==> src/rtl/dma_rd_resp_router_pkg.sv <==
// rtl/dma_rd_resp_router_pkg.sv - shared DMA channel types and constants
package dma_rd_resp_router_pkg;

  localparam int NUM_CH = 4;

  typedef logic [1:0] ch_idx_t;

  localparam ch_idx_t CH_A = 2'd0;
  localparam ch_idx_t CH_B = 2'd1;
  localparam ch_idx_t CH_C = 2'd2;
  localparam ch_idx_t CH_D = 2'd3;

  function automatic logic [NUM_CH-1:0] ch_onehot(input ch_idx_t ch);
    ch_onehot = '0;
    ch_onehot[ch] = 1'b1;
  endfunction

endpackage

==> src/rtl/dma_rd_resp_router_if.sv <==
// rtl/dma_rd_resp_router_if.sv - tag push, shared R channel and per-channel read-data bundle
interface dma_rd_resp_router_if #(
  parameter int DW = 32
) ();
  import dma_rd_resp_router_pkg::*;

  logic              push_valid;
  ch_idx_t           push_ch;
  logic              push_ready;

  logic              s_rvalid;
  logic              s_rready;
  logic [DW-1:0]     s_rdata;
  logic [1:0]        s_rresp;
  logic              s_rlast;

  logic [NUM_CH-1:0] m_rvalid;
  logic [NUM_CH-1:0] m_rready;
  logic [DW-1:0]     m_rdata;
  logic [1:0]        m_rresp;
  logic              m_rlast;

  modport master (
    output push_valid, push_ch, s_rvalid, s_rdata, s_rresp, s_rlast, m_rready,
    input  push_ready, s_rready, m_rvalid, m_rdata, m_rresp, m_rlast
  );

  modport slave (
    input  push_valid, push_ch, s_rvalid, s_rdata, s_rresp, s_rlast, m_rready,
    output push_ready, s_rready, m_rvalid, m_rdata, m_rresp, m_rlast
  );

endinterface

==> src/rtl/dma_tag_fifo.sv <==
// rtl/dma_tag_fifo.sv - in-order tag FIFO with wrap-bit pointers
module dma_tag_fifo #(
  parameter int W     = 2,
  parameter int DEPTH = 4
) (
  input  logic                   clk,
  input  logic                   rst_n,
  input  logic                   push,
  input  logic [W-1:0]           din,
  input  logic                   pop,
  output logic [W-1:0]           head,
  output logic                   full,
  output logic                   empty,
  output logic [$clog2(DEPTH):0] count
);

  localparam int AW = $clog2(DEPTH);

  logic [W-1:0] mem [DEPTH];
  logic [AW:0]  wr_ptr;
  logic [AW:0]  rd_ptr;
  logic         wr_en;
  logic         rd_en;

  assign empty = (wr_ptr == rd_ptr);
  assign full  = (wr_ptr[AW] != rd_ptr[AW]) && (wr_ptr[AW-1:0] == rd_ptr[AW-1:0]);
  assign count = wr_ptr - rd_ptr;
  assign head  = mem[rd_ptr[AW-1:0]];

  assign wr_en = push && !full;
  assign rd_en = pop && !empty;

  always_ff @(posedge clk or negedge rst_n) begin
    if (!rst_n) begin
      wr_ptr <= '0;
      rd_ptr <= '0;
    end else begin
      if (wr_en) wr_ptr <= wr_ptr + 1'b1;
      if (rd_en) rd_ptr <= rd_ptr + 1'b1;
    end
  end

  // Storage needs no reset: entries are only read once the pointers say they are valid.
  always_ff @(posedge clk) begin
    if (wr_en) mem[wr_ptr[AW-1:0]] <= din;
  end

endmodule

==> src/rtl/dma_rd_resp_router.sv <==
// rtl/dma_rd_resp_router.sv - steers AXI R beats to the channel that owns the oldest outstanding burst
module dma_rd_resp_router
  import dma_rd_resp_router_pkg::*;
#(
  parameter int DW    = 32,
  parameter int DEPTH = 4
) (
  input  logic                   clk,
  input  logic                   rst_n,
  dma_rd_resp_router_if.slave    bus,
  output logic [$clog2(DEPTH):0] outstanding,
  output logic                   err_orphan
);

  logic              full;
  logic              empty;
  ch_idx_t           head;
  logic              push;
  logic              pop;
  logic              accept;
  logic              orphan;
  logic              drain;
  logic              ov;
  logic              ovd;

  logic [NUM_CH-1:0] vld_q;
  ch_idx_t           och_q;
  logic [DW-1:0]     data_q;
  logic [1:0]        resp_q;
  logic              last_q;
  logic              err_q;

  assign push = bus.push_valid && !full;
  assign pop  = accept && bus.s_rlast;

  dma_tag_fifo #(
    .W     (2),
    .DEPTH (DEPTH)
  ) u_tag_fifo (
    .clk   (clk),
    .rst_n (rst_n),
    .push  (push),
    .din   (bus.push_ch),
    .pop   (pop),
    .head  (head),
    .full  (full),
    .empty (empty),
    .count (outstanding)
  );

  assign ov     = |vld_q;
  assign drain  = ov && bus.m_rready[och_q];
  assign ovd    = !ov || bus.m_rready[och_q];
  assign accept = bus.s_rvalid && !empty && ovd;
  // A beat with no owner is swallowed, unless a tag is landing this cycle and can claim it next cycle.
  assign orphan = bus.s_rvalid && empty && !bus.push_valid;

  always_comb begin
    bus.s_rready = 1'b0;
    if (empty) bus.s_rready = orphan;
    else       bus.s_rready = ovd;
  end

  always_ff @(posedge clk or negedge rst_n) begin
    if (!rst_n) begin
      vld_q  <= '0;
      och_q  <= CH_A;
      data_q <= '0;
      resp_q <= '0;
      last_q <= 1'b0;
      err_q  <= 1'b0;
    end else begin
      if (accept) begin
        vld_q  <= ch_onehot(head);
        och_q  <= head;
        data_q <= bus.s_rdata;
        resp_q <= bus.s_rresp;
        last_q <= bus.s_rlast;
      end else if (drain) begin
        vld_q  <= '0;
      end
      if (orphan) err_q <= 1'b1;
    end
  end

  assign bus.m_rvalid   = vld_q;
  assign bus.m_rdata    = data_q;
  assign bus.m_rresp    = resp_q;
  assign bus.m_rlast    = last_q;
  assign bus.push_ready = !full;
  assign err_orphan     = err_q;

endmodule

==> src/flat_wrapper.sv <==
// flat-port wrapper written by rule: the top's interface ports become plain ports
module dma_rd_resp_router_flat import dma_rd_resp_router_pkg::*;
#(
  parameter int DW    = 32,
  parameter int DEPTH = 4
)
  (clk, rst_n, outstanding, err_orphan, bus_push_valid, bus_push_ch, bus_s_rvalid, bus_s_rdata, bus_s_rresp, bus_s_rlast, bus_m_rready, bus_push_ready, bus_s_rready, bus_m_rvalid, bus_m_rdata, bus_m_rresp, bus_m_rlast);
  dma_rd_resp_router_if #(.DW(DW)) bus_i ();
  input  logic clk;
  input  logic rst_n;
  output logic [$clog2(DEPTH):0] outstanding;
  output logic err_orphan;
  input wire logic [$bits(bus_i.push_valid)-1:0] bus_push_valid;
  input wire logic [$bits(bus_i.push_ch)-1:0] bus_push_ch;
  input wire logic [$bits(bus_i.s_rvalid)-1:0] bus_s_rvalid;
  input wire logic [$bits(bus_i.s_rdata)-1:0] bus_s_rdata;
  input wire logic [$bits(bus_i.s_rresp)-1:0] bus_s_rresp;
  input wire logic [$bits(bus_i.s_rlast)-1:0] bus_s_rlast;
  input wire logic [$bits(bus_i.m_rready)-1:0] bus_m_rready;
  output wire logic [$bits(bus_i.push_ready)-1:0] bus_push_ready;
  output wire logic [$bits(bus_i.s_rready)-1:0] bus_s_rready;
  output wire logic [$bits(bus_i.m_rvalid)-1:0] bus_m_rvalid;
  output wire logic [$bits(bus_i.m_rdata)-1:0] bus_m_rdata;
  output wire logic [$bits(bus_i.m_rresp)-1:0] bus_m_rresp;
  output wire logic [$bits(bus_i.m_rlast)-1:0] bus_m_rlast;
  assign bus_i.push_valid = bus_push_valid;
  assign bus_i.push_ch = bus_push_ch;
  assign bus_i.s_rvalid = bus_s_rvalid;
  assign bus_i.s_rdata = bus_s_rdata;
  assign bus_i.s_rresp = bus_s_rresp;
  assign bus_i.s_rlast = bus_s_rlast;
  assign bus_i.m_rready = bus_m_rready;
  assign bus_push_ready = bus_i.push_ready;
  assign bus_s_rready = bus_i.s_rready;
  assign bus_m_rvalid = bus_i.m_rvalid;
  assign bus_m_rdata = bus_i.m_rdata;
  assign bus_m_rresp = bus_i.m_rresp;
  assign bus_m_rlast = bus_i.m_rlast;
  dma_rd_resp_router #(.DW(DW), .DEPTH(DEPTH)) u_core (.clk(clk), .rst_n(rst_n), .bus(bus_i), .outstanding(outstanding), .err_orphan(err_orphan));
endmodule
==> config.mk <==
export PLATFORM = ihp-sg13g2
export DESIGN_NAME = dma_rd_resp_router_flat
export DESIGN_NICKNAME = d
export VERILOG_FILES = /design/src/rtl/dma_rd_resp_router_pkg.sv /design/src/rtl/dma_rd_resp_router_if.sv /design/src/rtl/dma_tag_fifo.sv /design/src/rtl/dma_rd_resp_router.sv /design/src/flat_wrapper.sv
export SDC_FILE = /design/constraint.sdc
export NUM_CORES = 1
export LEC_CHECK = 0
export ABC_AREA = 1
export ABC_CLOCK_PERIOD_IN_PS = 1250
export CAP_MARGIN = 20
export CORE_UTILIZATION = 35
export CTS_CLUSTER_DIAMETER = 200
export CTS_CLUSTER_SIZE = 4
export DETAILED_ROUTE_END_ITERATION = 8
export DONT_BUFFER_PORTS = 1
export SLEW_MARGIN = 25
export SYNTH_ARGS = -nofsm -noshare
export SYNTH_HDL_FRONTEND = slang
export SYNTH_SLANG_ARGS = --single-unit
==> constraint.sdc <==
create_clock -name clk -period 1.25 [get_ports clk]
set_input_delay 0.1875 -clock clk [delete_from_list [all_inputs] [get_ports clk]]
set_output_delay 0.1875 -clock clk [all_outputs]
set_load 0.05 [all_outputs]
# Word-level counts from Yosys, hierarchy flattened
# Memory sizes are Yosys's and may differ from the RTL's.
# Index checks and enable logic that the tools add are counted.
[word_totals]
out_inout_bits = 45
word_cells = 45
memories = 1
input_bits = 45
ramBits = 8
reg_bits = 48
[classes]
addsub = 3
eq_ne = 3
order_cmp = 3
mux = 9
n_reduce_logical = 18
[memory_table]
columns = ["name", "words", "width", "read_ports", "rd_clocked_by_memory_dff", "wr", "line_no", "rtl"]
rows = [
  ["u_core.u_tag_fifo.mem", 4, 2, 1, 0, 1, "dma_tag_fifo.sv:19", "logic [W-1:0] mem [DEPTH];"],
]
[op_table]
columns = ["cell", "count"]
rows = [
  ["logical AND 1 bit", 11],
  ["2-to-1 mux 4 bit", 2],
  ["adder 3 x 1 -> 3 bit (second input constant)", 2],
  ["< comparator 2 x 3 -> 1 bit (second input constant)", 2],
  ["2-to-1 mux 1 bit", 5],
  ["zero test 1 bit", 4],
  ["OR reduction 4 bit", 1],
  ["== test 3 bit", 1],
  ["subtractor 3 bit", 1],
  ["binary-select mux 1 bit (select 2 bit)", 1],
  ["demux 1 bit (select 2 bit)", 1],
  ["== test 2 bit", 1],
  ["greater-or-equal comparator 2 x 1 -> 1 bit (second input constant)", 1],
  ["nonzero test 2 bit", 1],
  ["logical OR 1 bit", 1],
  ["!= test 1 bit", 1],
]

# Depth between registers and ports, before layout
# Gate-level depths: netlist (run 1).
[logic_depth]
word_depth = 7
depth_mapped = 11
mapped_depth_nobuf = 9

# Modules after synthesis
# From an unflattened synthesis (run 1), not the netlist that was laid out.
[hier_totals]
hier_cells = 295
area_unflattened_um2 = 4722.9
[modules_own_cells]
columns = ["module", "seq_area_each_um2", "area_per_inst_um2", "instances", "cells_per_inst"]
rows = [
  ["dma_rd_resp_router", 2057.5, 3269.5, 1, 198],
  ["dma_tag_fifo", 685.8, 1453.3, 1, 97],
]

# Worst setup path after synthesis (run 1)
# No wires, ideal clock.
[synth_path]
path_kind = "register -> register"
startpoint = "register u_core.u_tag_fifo.rd_ptr[1]"
endpoint = "memory u_core.u_tag_fifo.mem[2][0]"
t_arrival_ns = 1.267
setup_slack_ns = -0.136
period_less_slack_ns = 1.386
path_stages_with_launch = 9
setup_time_ns = 0.118
t_required_ns = 1.132
n_path_buf = 1
cell_sequence = "dfrbpq_1 buf_8 xnor2_1 nand3_1 nand2_1 nor2_2 nand2_1 nand2_1 nand2_1"
[synth_via]
elab_chain_cells = 7
[synth_lines]
columns = ["item", "line_no", "rtl"]
rows = [
  ["start, declared", "dma_tag_fifo.sv:21", "logic [AW:0] rd_ptr;"],
  ["start signal, assigned", "dma_tag_fifo.sv:39", "if (rd_en) rd_ptr <= rd_ptr + 1'b1;"],
  ["== test 2 bit *", "dma_tag_fifo.sv:26", "assign full = (wr_ptr[AW] != rd_ptr[AW]) && (wr_ptr[AW-1:0] == rd_ptr[AW-1:0]);"],
  ["logical AND 1 bit *", "dma_tag_fifo.sv:26", ""],
  ["zero test 1 bit *", "n/a", ""],
  ["net bus_push_ready", "flat_wrapper.sv:20", "output wire logic [$bits(bus_i.push_ready)-1:0] bus_push_ready;"],
  ["logical AND 1 bit", "dma_rd_resp_router.sv:33", "assign push = bus.push_valid && !full;"],
  ["logical AND 1 bit *", "dma_tag_fifo.sv:30", "assign wr_en = push && !full;"],
  ["2-to-1 mux 1 bit *", "dma_tag_fifo.sv:45", "if (wr_en) mem[wr_ptr[AW-1:0]] <= din;"],
  ["2-to-1 mux 1 bit (not written as such) *", "dma_tag_fifo.sv:45", ""],
  ["end, declared", "dma_tag_fifo.sv:19", ""],
]
# The timed path passes the listed nets; every way through them passes the cells marked *.

# Worst setup path in the final report (run 1)
[layout_path]
startpoint = "register u_core.u_tag_fifo.rd_ptr[0]"
endpoint = "output port bus_push_ready"
[layout_via]
elab_chain_cells = 3
[layout_lines]
columns = ["item", "line_no", "rtl"]
rows = [
  ["== test 2 bit", "dma_tag_fifo.sv:26", ""],
  ["logical AND 1 bit", "dma_tag_fifo.sv:26", ""],
  ["zero test 1 bit", "dma_rd_resp_router.sv:90", "assign bus.push_ready = !full;"],
  ["end, declared", "flat_wrapper.sv:20", ""],
]
# Every way passes these cells.

==> results of run 1 <==
## worst reg2reg max path: stages (launching register included)
cell	delay (ns)
dfrbpq_2	0.21
xnor2_1	0.10
buf_1	0.09
inv_1	0.06
nor2_2	0.07
nand3b_1	0.12
buf_1	0.10
buf_1	0.07
buf_1	0.07
buf_2	0.07
buf_1	0.06
buf_1	0.07
nand2b_1	0.03
## how the worst min path moves through the flow
stage / start / end / slack [ns] / depth (start not counted)
4_1_cts: bus_s_rdata[9] / u_core.bus.m_rdata[9] / 0.04 / 2
3_5_place_dp: u_core.u_tag_fifo.mem[0][0] / u_core.u_tag_fifo.mem[0][0] / 0.28 / 2
6_report: rst_n / u_core.bus.m_rdata[9] / 0.05 / 0
5_1_grt: rst_n / u_core.bus.m_rdata[8] / 0.02 / 0
2_1_floorplan: u_core.u_tag_fifo.mem[2][0] / u_core.u_tag_fifo.mem[2][0] / 0.26 / 2
3_3_place_gp: u_core.u_tag_fifo.mem[3][0] / u_core.u_tag_fifo.mem[3][0] / 0.28 / 2
## cells in the final DEF (no fill, tap or decap), types with 3 or more instances in the layout
cell and count:
xnor2_1 8, dfrbpq_2 6, buf_8 5, buf_4 18
buf_1 37, nand3_1 15, dfrbpq_1 50, nand4_1 9
inv_1 46, buf_2 11, nor3_1 3, nand2_1 68
tiehi 8, nand2_2 7, nor2_1 11, nor2_2 3
o21ai_1 41
## cell families (layout without fill, tap and decap cells)
family                    after synthesis  count (layout)  share of synthesized area [%]
DFF                                    56              56                           56.3
and+or+nand+nor                       124             124                           20.4
buffers and inverters                  60             120                           12.3
AOI/OAI and AO/OA                      44              44                           8.19
xor gates and xnor gates                9               9                           2.68
other                                   1               8                          0.149
## timing repair
action	4_1_cts	5_1_grt
endpoints found under the setup margin	4	49
pin swaps	5	12
setup buffers	14	10
gates resized for setup	20	24
## flip-flops by register name, indices dropped and copies added (netlist names)
register,cells
u_core.bus.m_rdata,32
u_core.bus.m_rlast,1
u_core.bus.m_rresp,2
u_core.bus.m_rvalid,4
u_core.err_orphan,1
u_core.och_q,2
u_core.u_tag_fifo.mem,8
u_core.u_tag_fifo.rd_ptr,3
u_core.u_tag_fifo.wr_ptr,3
## routing by layer
layer   vias to the layer above  global-route usage, %
Metal1                     1093                      -
Metal5                        -                      0
Metal3                       28                   8.39
Metal2                      856                   13.9
Metal4                        0                      0
## per-stage QoR
step                hold slack, ns  instances  util, %  setup TNS [ns]
floorplan                    0.264        301        -           -1.03
global placement             0.278        322     36.6               0
detailed placement           0.281        322     36.6               0
CTS                         0.0376        352     39.2        -0.00227
global route                0.0190        361     40.6           -1.09
finish                      0.0472        361     40.6       -0.000284
## cell type report
cell class                 instances  share of cell area [%]
sequential                        56                    50.9
timing repair buffer              55                    10.5
inverter                          49                    5.10
clock buffer                      16                    3.35
tie                                8                    1.07
multi-input combinational        177                    29.1
==> impl_results.md, run 1 <==
- GPL Wtd Cong: roughly 0.53
- Top cells by area, synth: dfrbpq_1, nand2_1, o21ai_1, inv_1, buf_16
- Worst skew pair latency: between 0.2 and 0.25 ns
- Final Setup Violations: 1
- Share of layout cells above drive strength 1: 15.5%
- Root Buffer: buf_4
- Post-Place Setup Slack: around 0.049 ns
- CTS buffer count: 9
- Worst-margin pin slew: 0.268 ns
- Worst setup endpoint: bus_push_ready
- RSZ-0062 raised after global routing: yes
- Count leader, synth: nand2_1
- Critical path endpoint category: output pin
- Routed wl Metal3: 4030 µm
- Post-Syn Area: 0.00487 mm²
- Synth top area share: a little under three fifths
- Tap Count: 0
- Setup WS post-layout: -0.000284 ns
- Core area: 0.0133 mm²
- NumNets Final: 401
- Antenna violations before repair: 0
- # diodes: 0
- Starting Density: 36.5%
- Max-fanout violation count: 0
- Worst Path Buf+Inv: 2
- Filler Cell Count: 869
- Vias/cell: 5.48
- YS warnings: 1
- Cell taking the most area after synthesis: dfrbpq_1
- HP Class: input port to async pin
- Die ar.: 0.0234 mm²
- Slew headroom: 89.3%
- 1st-iter DRT viols: 49
- Routed vias: 1977
- Top_reg_cell synth: dfrbpq_1
- Critical Path RT: 1.06 ns
- CTS tree: done
- Vias in the first global route: roughly 2000
- FF-to-FF path depth: 12
- Final max-slew violation count: 0
- Crit Reg-Reg Endpoint: u_core.err_orphan
- Port Buffers: 0
- Crit path time final: 1.25 ns
- Pre-antenna DRT Iters: 4
- Logic depth of the worst setup path including buffers: 4
- First-pass GRT wire length: 14000 µm
- Design Area, Final: approximately 0.0054 mm²
- Delay-heaviest family, CP: buffers and inverters
- Sequential area share after synthesis: 56.3%
- Clock Skew: 0.0107 ns
- Metal4 wire len: 152 µm
- Status: complete, but fails checks
- Max FO, Critical Path: 4
- Fin crit share: 100%
- DRT Wirelength: 9180 µm
- I/O pins: 90
- Final hold violations: 0
- Clock tree buffer depth: 2
- DP Area: 0.00488 mm²
- Most frequent cells after synthesis: nand2_1, dfrbpq_1, inv_1
- TritonCTS sink count: 56
- Reg area: 0.00275 mm²
- Max-Cap Viols: 0
- CTS Hold Bufs: 0
- DR top layer: Metal4
- Max stage delay on crit path: 0.21 ns
- Die Y: 153 µm
- Maximum achievable frequency: around 800 MHz
- Worst R2R Start: u_core.u_tag_fifo.rd_ptr[2]
- Die width: 153 µm
- Synthesis-to-finish area growth: 11.0%
- DR WL/cell: 25.4 µm
- Total gr overflow: 0
- Reg clk slew, reported paths: 0.06 ns
- Slowest CP cell: dfrbpq_2
- Data arrival time of the worst path: 1.06 ns
- Total GRT Usage: between 5 and 6%
- Site Rows: 30
- Syn Area/Cell: 16.6 µm²
- Failing checks: negative setup slack
- Area occupied by multi-input gates: 0.00157 mm²
- Gate Count Post-Synth: approximately 300
- Final ANT Viol Nets: 0
- Hpwl dp: 6990 µm
- CP startpoint: u_core.u_tag_fifo.rd_ptr[0]
- R2r setup slk: 0.02 ns
- Library cells used by synthesis: 21
- Largest net degree at the start of global routing: 49
- Metal2 WL: around 5000 µm
- Startpoint class of the critical path: register
- H-tree levels: 3
- Critical-path cell list: xnor2_1 > buf_1 > nand3_1 > buf_4
- #FFs+latches synth: 56
- Drt drc: 0
- Critical path class: register to output pin
Power of run 1 is not shown: default switching activity piles up to over one toggle a cycle in this logic, so the estimate is an artifact.
==> run 2, diff against run 1 <==
Settings changed: CORE_UTILIZATION 35 to 45, SLEW_MARGIN 25 to unset.
==> impl_results.md, run 2 (same netlist as run 1, synthesis figures left out) <==
- Max-fanout violation count: 0
- Max-Cap Viols: 0
- Core Util, Final: 53.3%
- Share of layout cells above drive strength 1: 18.0%
- CP startpoint: u_core.u_tag_fifo.rd_ptr[2]
- Port Buffers: 0
- DP Area: roughly 0.0049 mm²
- Worst R2R Start: u_core.u_tag_fifo.rd_ptr[2]
- Critical Path RT: 1.06 ns
- Final hold violations: 0
- HP Class: input port to async pin
- Vias in the first global route: 2057
- Most frequent cells in the layout: nand2_1, dfrbpq_1, inv_1
- 1st-iter DRT viols: between 100 and 150
- Vias/cell: between 5 and 6
- Final ANT Viol Nets: 0
- Worst skew pair latency: 0.24 ns
- Final max-slew violation count: 0
- Design Area, Final: roughly 0.0056 mm²
- Die width: 139 µm
- Synthesis-to-finish area growth: 15.7%
- Slew headroom: around nine tenths
- Total GRT Usage: 6.17%
- Root Buffer: buf_4
- I/O pins: 90
- TritonCTS sink count: 56
- GPL Wtd Cong: between 0.5 and 0.6
- # diodes: 0
- Drt drc: 0
- Placed Instances: around 330
- Worst-margin pin slew: 0.260 ns
- Largest net degree at the start of global routing: between 40 and 50
- Commonest non-fill, non-tap cell in the layout: nand2_1
- Starting Density: 46.1%
- Antenna violations before repair: 0
- Routed vias: slightly below 2000
- DR WL/cell: 24.0 µm
- CTS tree: done
- NumNets Final: 401
- Total gr overflow: 0
- Clock Skew: 0.00488 ns
- Final Setup Violations: 0
- RSZ-0062 raised after global routing: yes
- Fin crit share: 96.9%
- First-pass GRT wire length: roughly 13000 µm
- Die Y: 139 µm
- Die ar.: 0.0193 mm²
- Pre-antenna DRT Iters: 4
- Site Rows: 27
- CTS buffer count: 9
- Crit Reg-Reg Endpoint: u_core.bus.m_rdata[19]
- Maximum achievable frequency: 825 MHz
- Max FO, Critical Path: 3
- Non-filler cells, final: 361
- Reg clk slew, reported paths: around 0.05 ns
- Worst hold margin: 0.0487 ns
- Tap Count: 0
- H-tree levels: 3
- Startpoint class of the critical path: register
- Clock tree buffer depth: 2
- DRT Wirelength: just under 9000 µm
- Crit path time final: 1.21 ns
- R2r setup slk: 0.07 ns
- Critical path class: register to output pin
- Data arrival time of the worst path: 1.02 ns
- Number of flip-flops under the largest register name: 32
- FF-to-FF path depth: 11
- Critical path endpoint category: output pin
- Hpwl dp: between 6000 and 7000 µm
- Status: finished clean
- CTS Hold Bufs: 0
- Core area: between 0.01 and 0.015 mm²
## run 2: cell count changes in the layout (fill, tap and decap cells not counted), moves of 3 or more
cell,delta
buf_4,-7
nand2_2,+6
buf_1,-3
buf_8,+7
buf_16,+4
nand2_1,-6
## run 2: worst max path at each step
stage / slack [ns] / endpoint
3_3_place_gp: 0.11 / u_core.bus.m_rdata[30]
4_1_cts: 0.0003 / outstanding[2]
6_report: 0.04 / bus_s_rready
2_1_floorplan: -0.12 / u_core.u_tag_fifo.wr_ptr[2]
3_5_place_dp: 0.07 / u_core.bus.m_rdata[29]
5_1_grt: -0.08 / bus_s_rready
## run 2: timing repair
| item | CTS | global route |
|---|---|---|
| resized for setup | 15 | 47 |
| setup buffers | 12 | 10 |
| endpoints found under the setup margin | 3 | 41 |
| pin swaps | 5 | 9 |
## run 2: routing by layer
metal	vias to the layer above	GRT usage (%)	share of wire (%)	wire, µm
Metal1	1092	-	-	-
Metal2	892	15.6	57	4890
Metal3	6	9.81	43	3750
Metal4	0	0	0.13	11
Metal5	-	0	0	0
## run 2: final cells by class
cell class / instances / area [µm²]
Sequential cell: 56 / 2760
Tie cell: 8 / 58.1
Multi-Input combinational cell: 177 / 1590
Timing Repair Buffer: 55 / 780
Inverter: 49 / 272
Clock buffer: 16 / 181
Fill cell: 583 / 4940
## run 2: through the flow
step,worst slack (ns),TNS (ns)
floorplan,-0.119,-1.03
global placement,0.114,0
detailed placement,0.0737,0
CTS,0.000285,0
global route,-0.0791,-0.616
finish,0.0383,0
## run 2: worst max-delay path, stage by stage (launching register included)
cell      delay, ns
dfrbpq_2       0.21
xnor2_1        0.10
buf_1          0.09
nand3_1        0.09
buf_2          0.10
nand2_2        0.04
nand2_2        0.06
buf_8          0.09
Power of run 2 is left out for the same reason.
==> run 3, diff against run 2 <==
Settings changed: BUFFER_PORTS_ARGS set to -buffer_cell sg13g2_buf_4, DONT_BUFFER_PORTS 1 to unset, PLACE_DENSITY set to 0.72.
==> impl_results.md, run 3 (same netlist as run 1, synthesis figures left out) <==
- Status: complete, but fails checks
- Failing checks: negative setup slack
- Most frequent cells in the layout: buf_4, nand2_1, dfrbpq_1
- Placed Instances: 413
- Die ar.: between 0.015 and 0.02 mm²
- Root Buffer: buf_4
- R2r setup slk: around 0.010 ns
- Total gr overflow: 0
- Peak supply drop: 37700 µV
- Slew headroom: 88.8%
- Synthesis-to-finish area growth: 40.6%
- Tot Pwr: 9.81 mW
- Tap Count: 0
- Commonest non-fill, non-tap cell in the layout: buf_4
- Pleak: 287 nW
- Critical Path RT: between 1 and 1.5 ns
- Critical path class: register to output pin
- Largest net degree at the start of global routing: 9
- Antenna violations before repair: 0
- H-tree levels: 3
- Number of flip-flops under the largest register name: 32
- Reg area: around 0.0028 mm²
- Max-Cap Viols: 0
- Metal2 WL: 6250 µm
- Drt drc: 0
- Worst-margin pin slew: 0.280 ns
- Clock Skew: 0.00517 ns
- Maximum achievable frequency: 797 MHz
- Non-filler cells, final: 450
- Core area: about 0.011 mm²
- Routed wl Metal3: 3550 µm
- Max FO, Critical Path: 3
- Critical path endpoint category: output pin
- Fin crit share: 100%
- 1st-iter DRT viols: 126
- DR WL/cell: 22.2 µm
- CTS buffer count: 9
- RSZ-0062 raised after global routing: yes
- Setup WS post-layout: -0.00533 ns
- # diodes: 0
- Worst setup endpoint: bus_s_rready
- Cell area power density: 1430 mW/mm²
- Pre-antenna DRT Iters: 4
- DP Area: 0.00617 mm²
- Die Y: 139 µm
- Worst skew pair latency: roughly 0.23 ns
- Clock tree buffer depth: 2
- Startpoint class of the critical path: register
- Setup TNS: -0.00533 ns
- Total GRT Usage: under 10%
- Filler Cell Count: 533
- Vias/cell: 5.18
- Final max-slew violation count: 0
- Final hold violations: 0
- Port Buffers: just under 90
- Site Rows: 27
- Worst R2R Start: u_core.u_tag_fifo.rd_ptr[1]
- Metal4 wire len: about 160 µm
- Crit path time final: 1.26 ns
- CTS Hold Bufs: 0
- Die width: 139 µm
- Vias in the first global route: about 2300
- Final Setup Violations: 1
- TritonCTS sink count: 56
- Reg clk slew, reported paths: about 0.05 ns
- HP Class: input port to register
- Crit Reg-Reg Endpoint: u_core.bus.m_rdata[22]
- Starting Density: 46.1%
- I/O pins: 90
- Data arrival time of the worst path: between 1 and 1.5 ns
- FF-to-FF path depth: 10
- Routed vias: 2333
- First-pass GRT wire length: 15200 µm
- Final ANT Viol Nets: 0
- Design Area, Final: 0.00685 mm²
- CP startpoint: u_core.u_tag_fifo.rd_ptr[0]
- GPL Wtd Cong: 0.530
- DRT Wirelength: 9980 µm
- Max-fanout violation count: 0
- Share of layout cells above drive strength 1: 33.8%
- CTS tree: done
- Area occupied by multi-input gates: between 0.0015 and 0.002 mm²
- Hpwl dp: 7860 µm
- NumNets Final: 490
run 3: critical path: stages, from the launching register on:
cell	delay, ns
dfrbpq_2	0.22
xnor2_1	0.16
nand3_1	0.14
buf_2	0.12
nand2_2	0.04
nand2_2	0.07
buf_8	0.10
run 3: area by class of cell:
| cell class | instances | area share [%] |
|---|---|---|
| clock buffers | 16 | 2.65 |
| repair buffers | 144 | 29.1 |
| inverters | 49 | 4.08 |
| multi-input cells | 177 | 23.1 |
| tie cells | 8 | 0.847 |
| flip-flops and latches | 56 | 40.2 |
run 3: what timing repair did:
action	4_1_cts	5_1_grt
setup buffers	10	11
endpoints found under the setup margin	4	43
resized for setup	16	44
pin swaps	4	4
run 3: worst min-delay path by stage:
| stage | start | to | depth (start not counted) |
|---|---|---|---|
| global placement | u_core.u_tag_fifo.mem[2][1] | u_core.u_tag_fifo.mem[2][1] | 2 |
| global route | bus_s_rdata[16] | u_core.bus.m_rdata[16] | 3 |
| detailed placement | u_core.u_tag_fifo.mem[2][1] | u_core.u_tag_fifo.mem[2][1] | 2 |
| CTS | bus_s_rresp[0] | u_core.bus.m_rresp[0] | 3 |
| finish | bus_s_rdata[16] | u_core.bus.m_rdata[16] | 3 |
| floorplan | u_core.u_tag_fifo.mem[2][0] | u_core.u_tag_fifo.mem[2][0] | 2 |
run 3: routing by layer:
metal / GRT usage (%) / part of all wire, % / vias to the layer above
Metal5: 0 / 0.12 / -
Metal2: 20.2 / 63 / 1024
Metal3: 9.04 / 36 / 35
Metal1: - / - / 1272
Metal4: 0 / 1.6 / 2
run 3: report_power, final:
| part | total (mW) | internal, mW | switching, mW |
|---|---|---|---|
| Combinational | 5.15 | 2.26 | 2.89 |
| Clock | 0.700 | 0.328 | 0.372 |
| Sequential | 3.97 | 3.63 | 0.337 |
| Total | 9.81 | 6.22 | 3.60 |
run 3: stage by stage:
| stage | hold WS (ns) | utilization [%] | setup slack, ns |
|---|---|---|---|
| floorplan | 0.264 | - | -0.119 |
| detailed placement | 0.282 | 58.3 | 0.0431 |
| finish | 0.124 | 64.8 | -0.00533 |
| global placement | 0.275 | 58.3 | 0.0810 |
| global route | 0.0943 | 64.8 | -0.106 |
| CTS | 0.113 | 61.4 | -0.0182 |
Note: power is estimated with default switching activity, not from simulation.
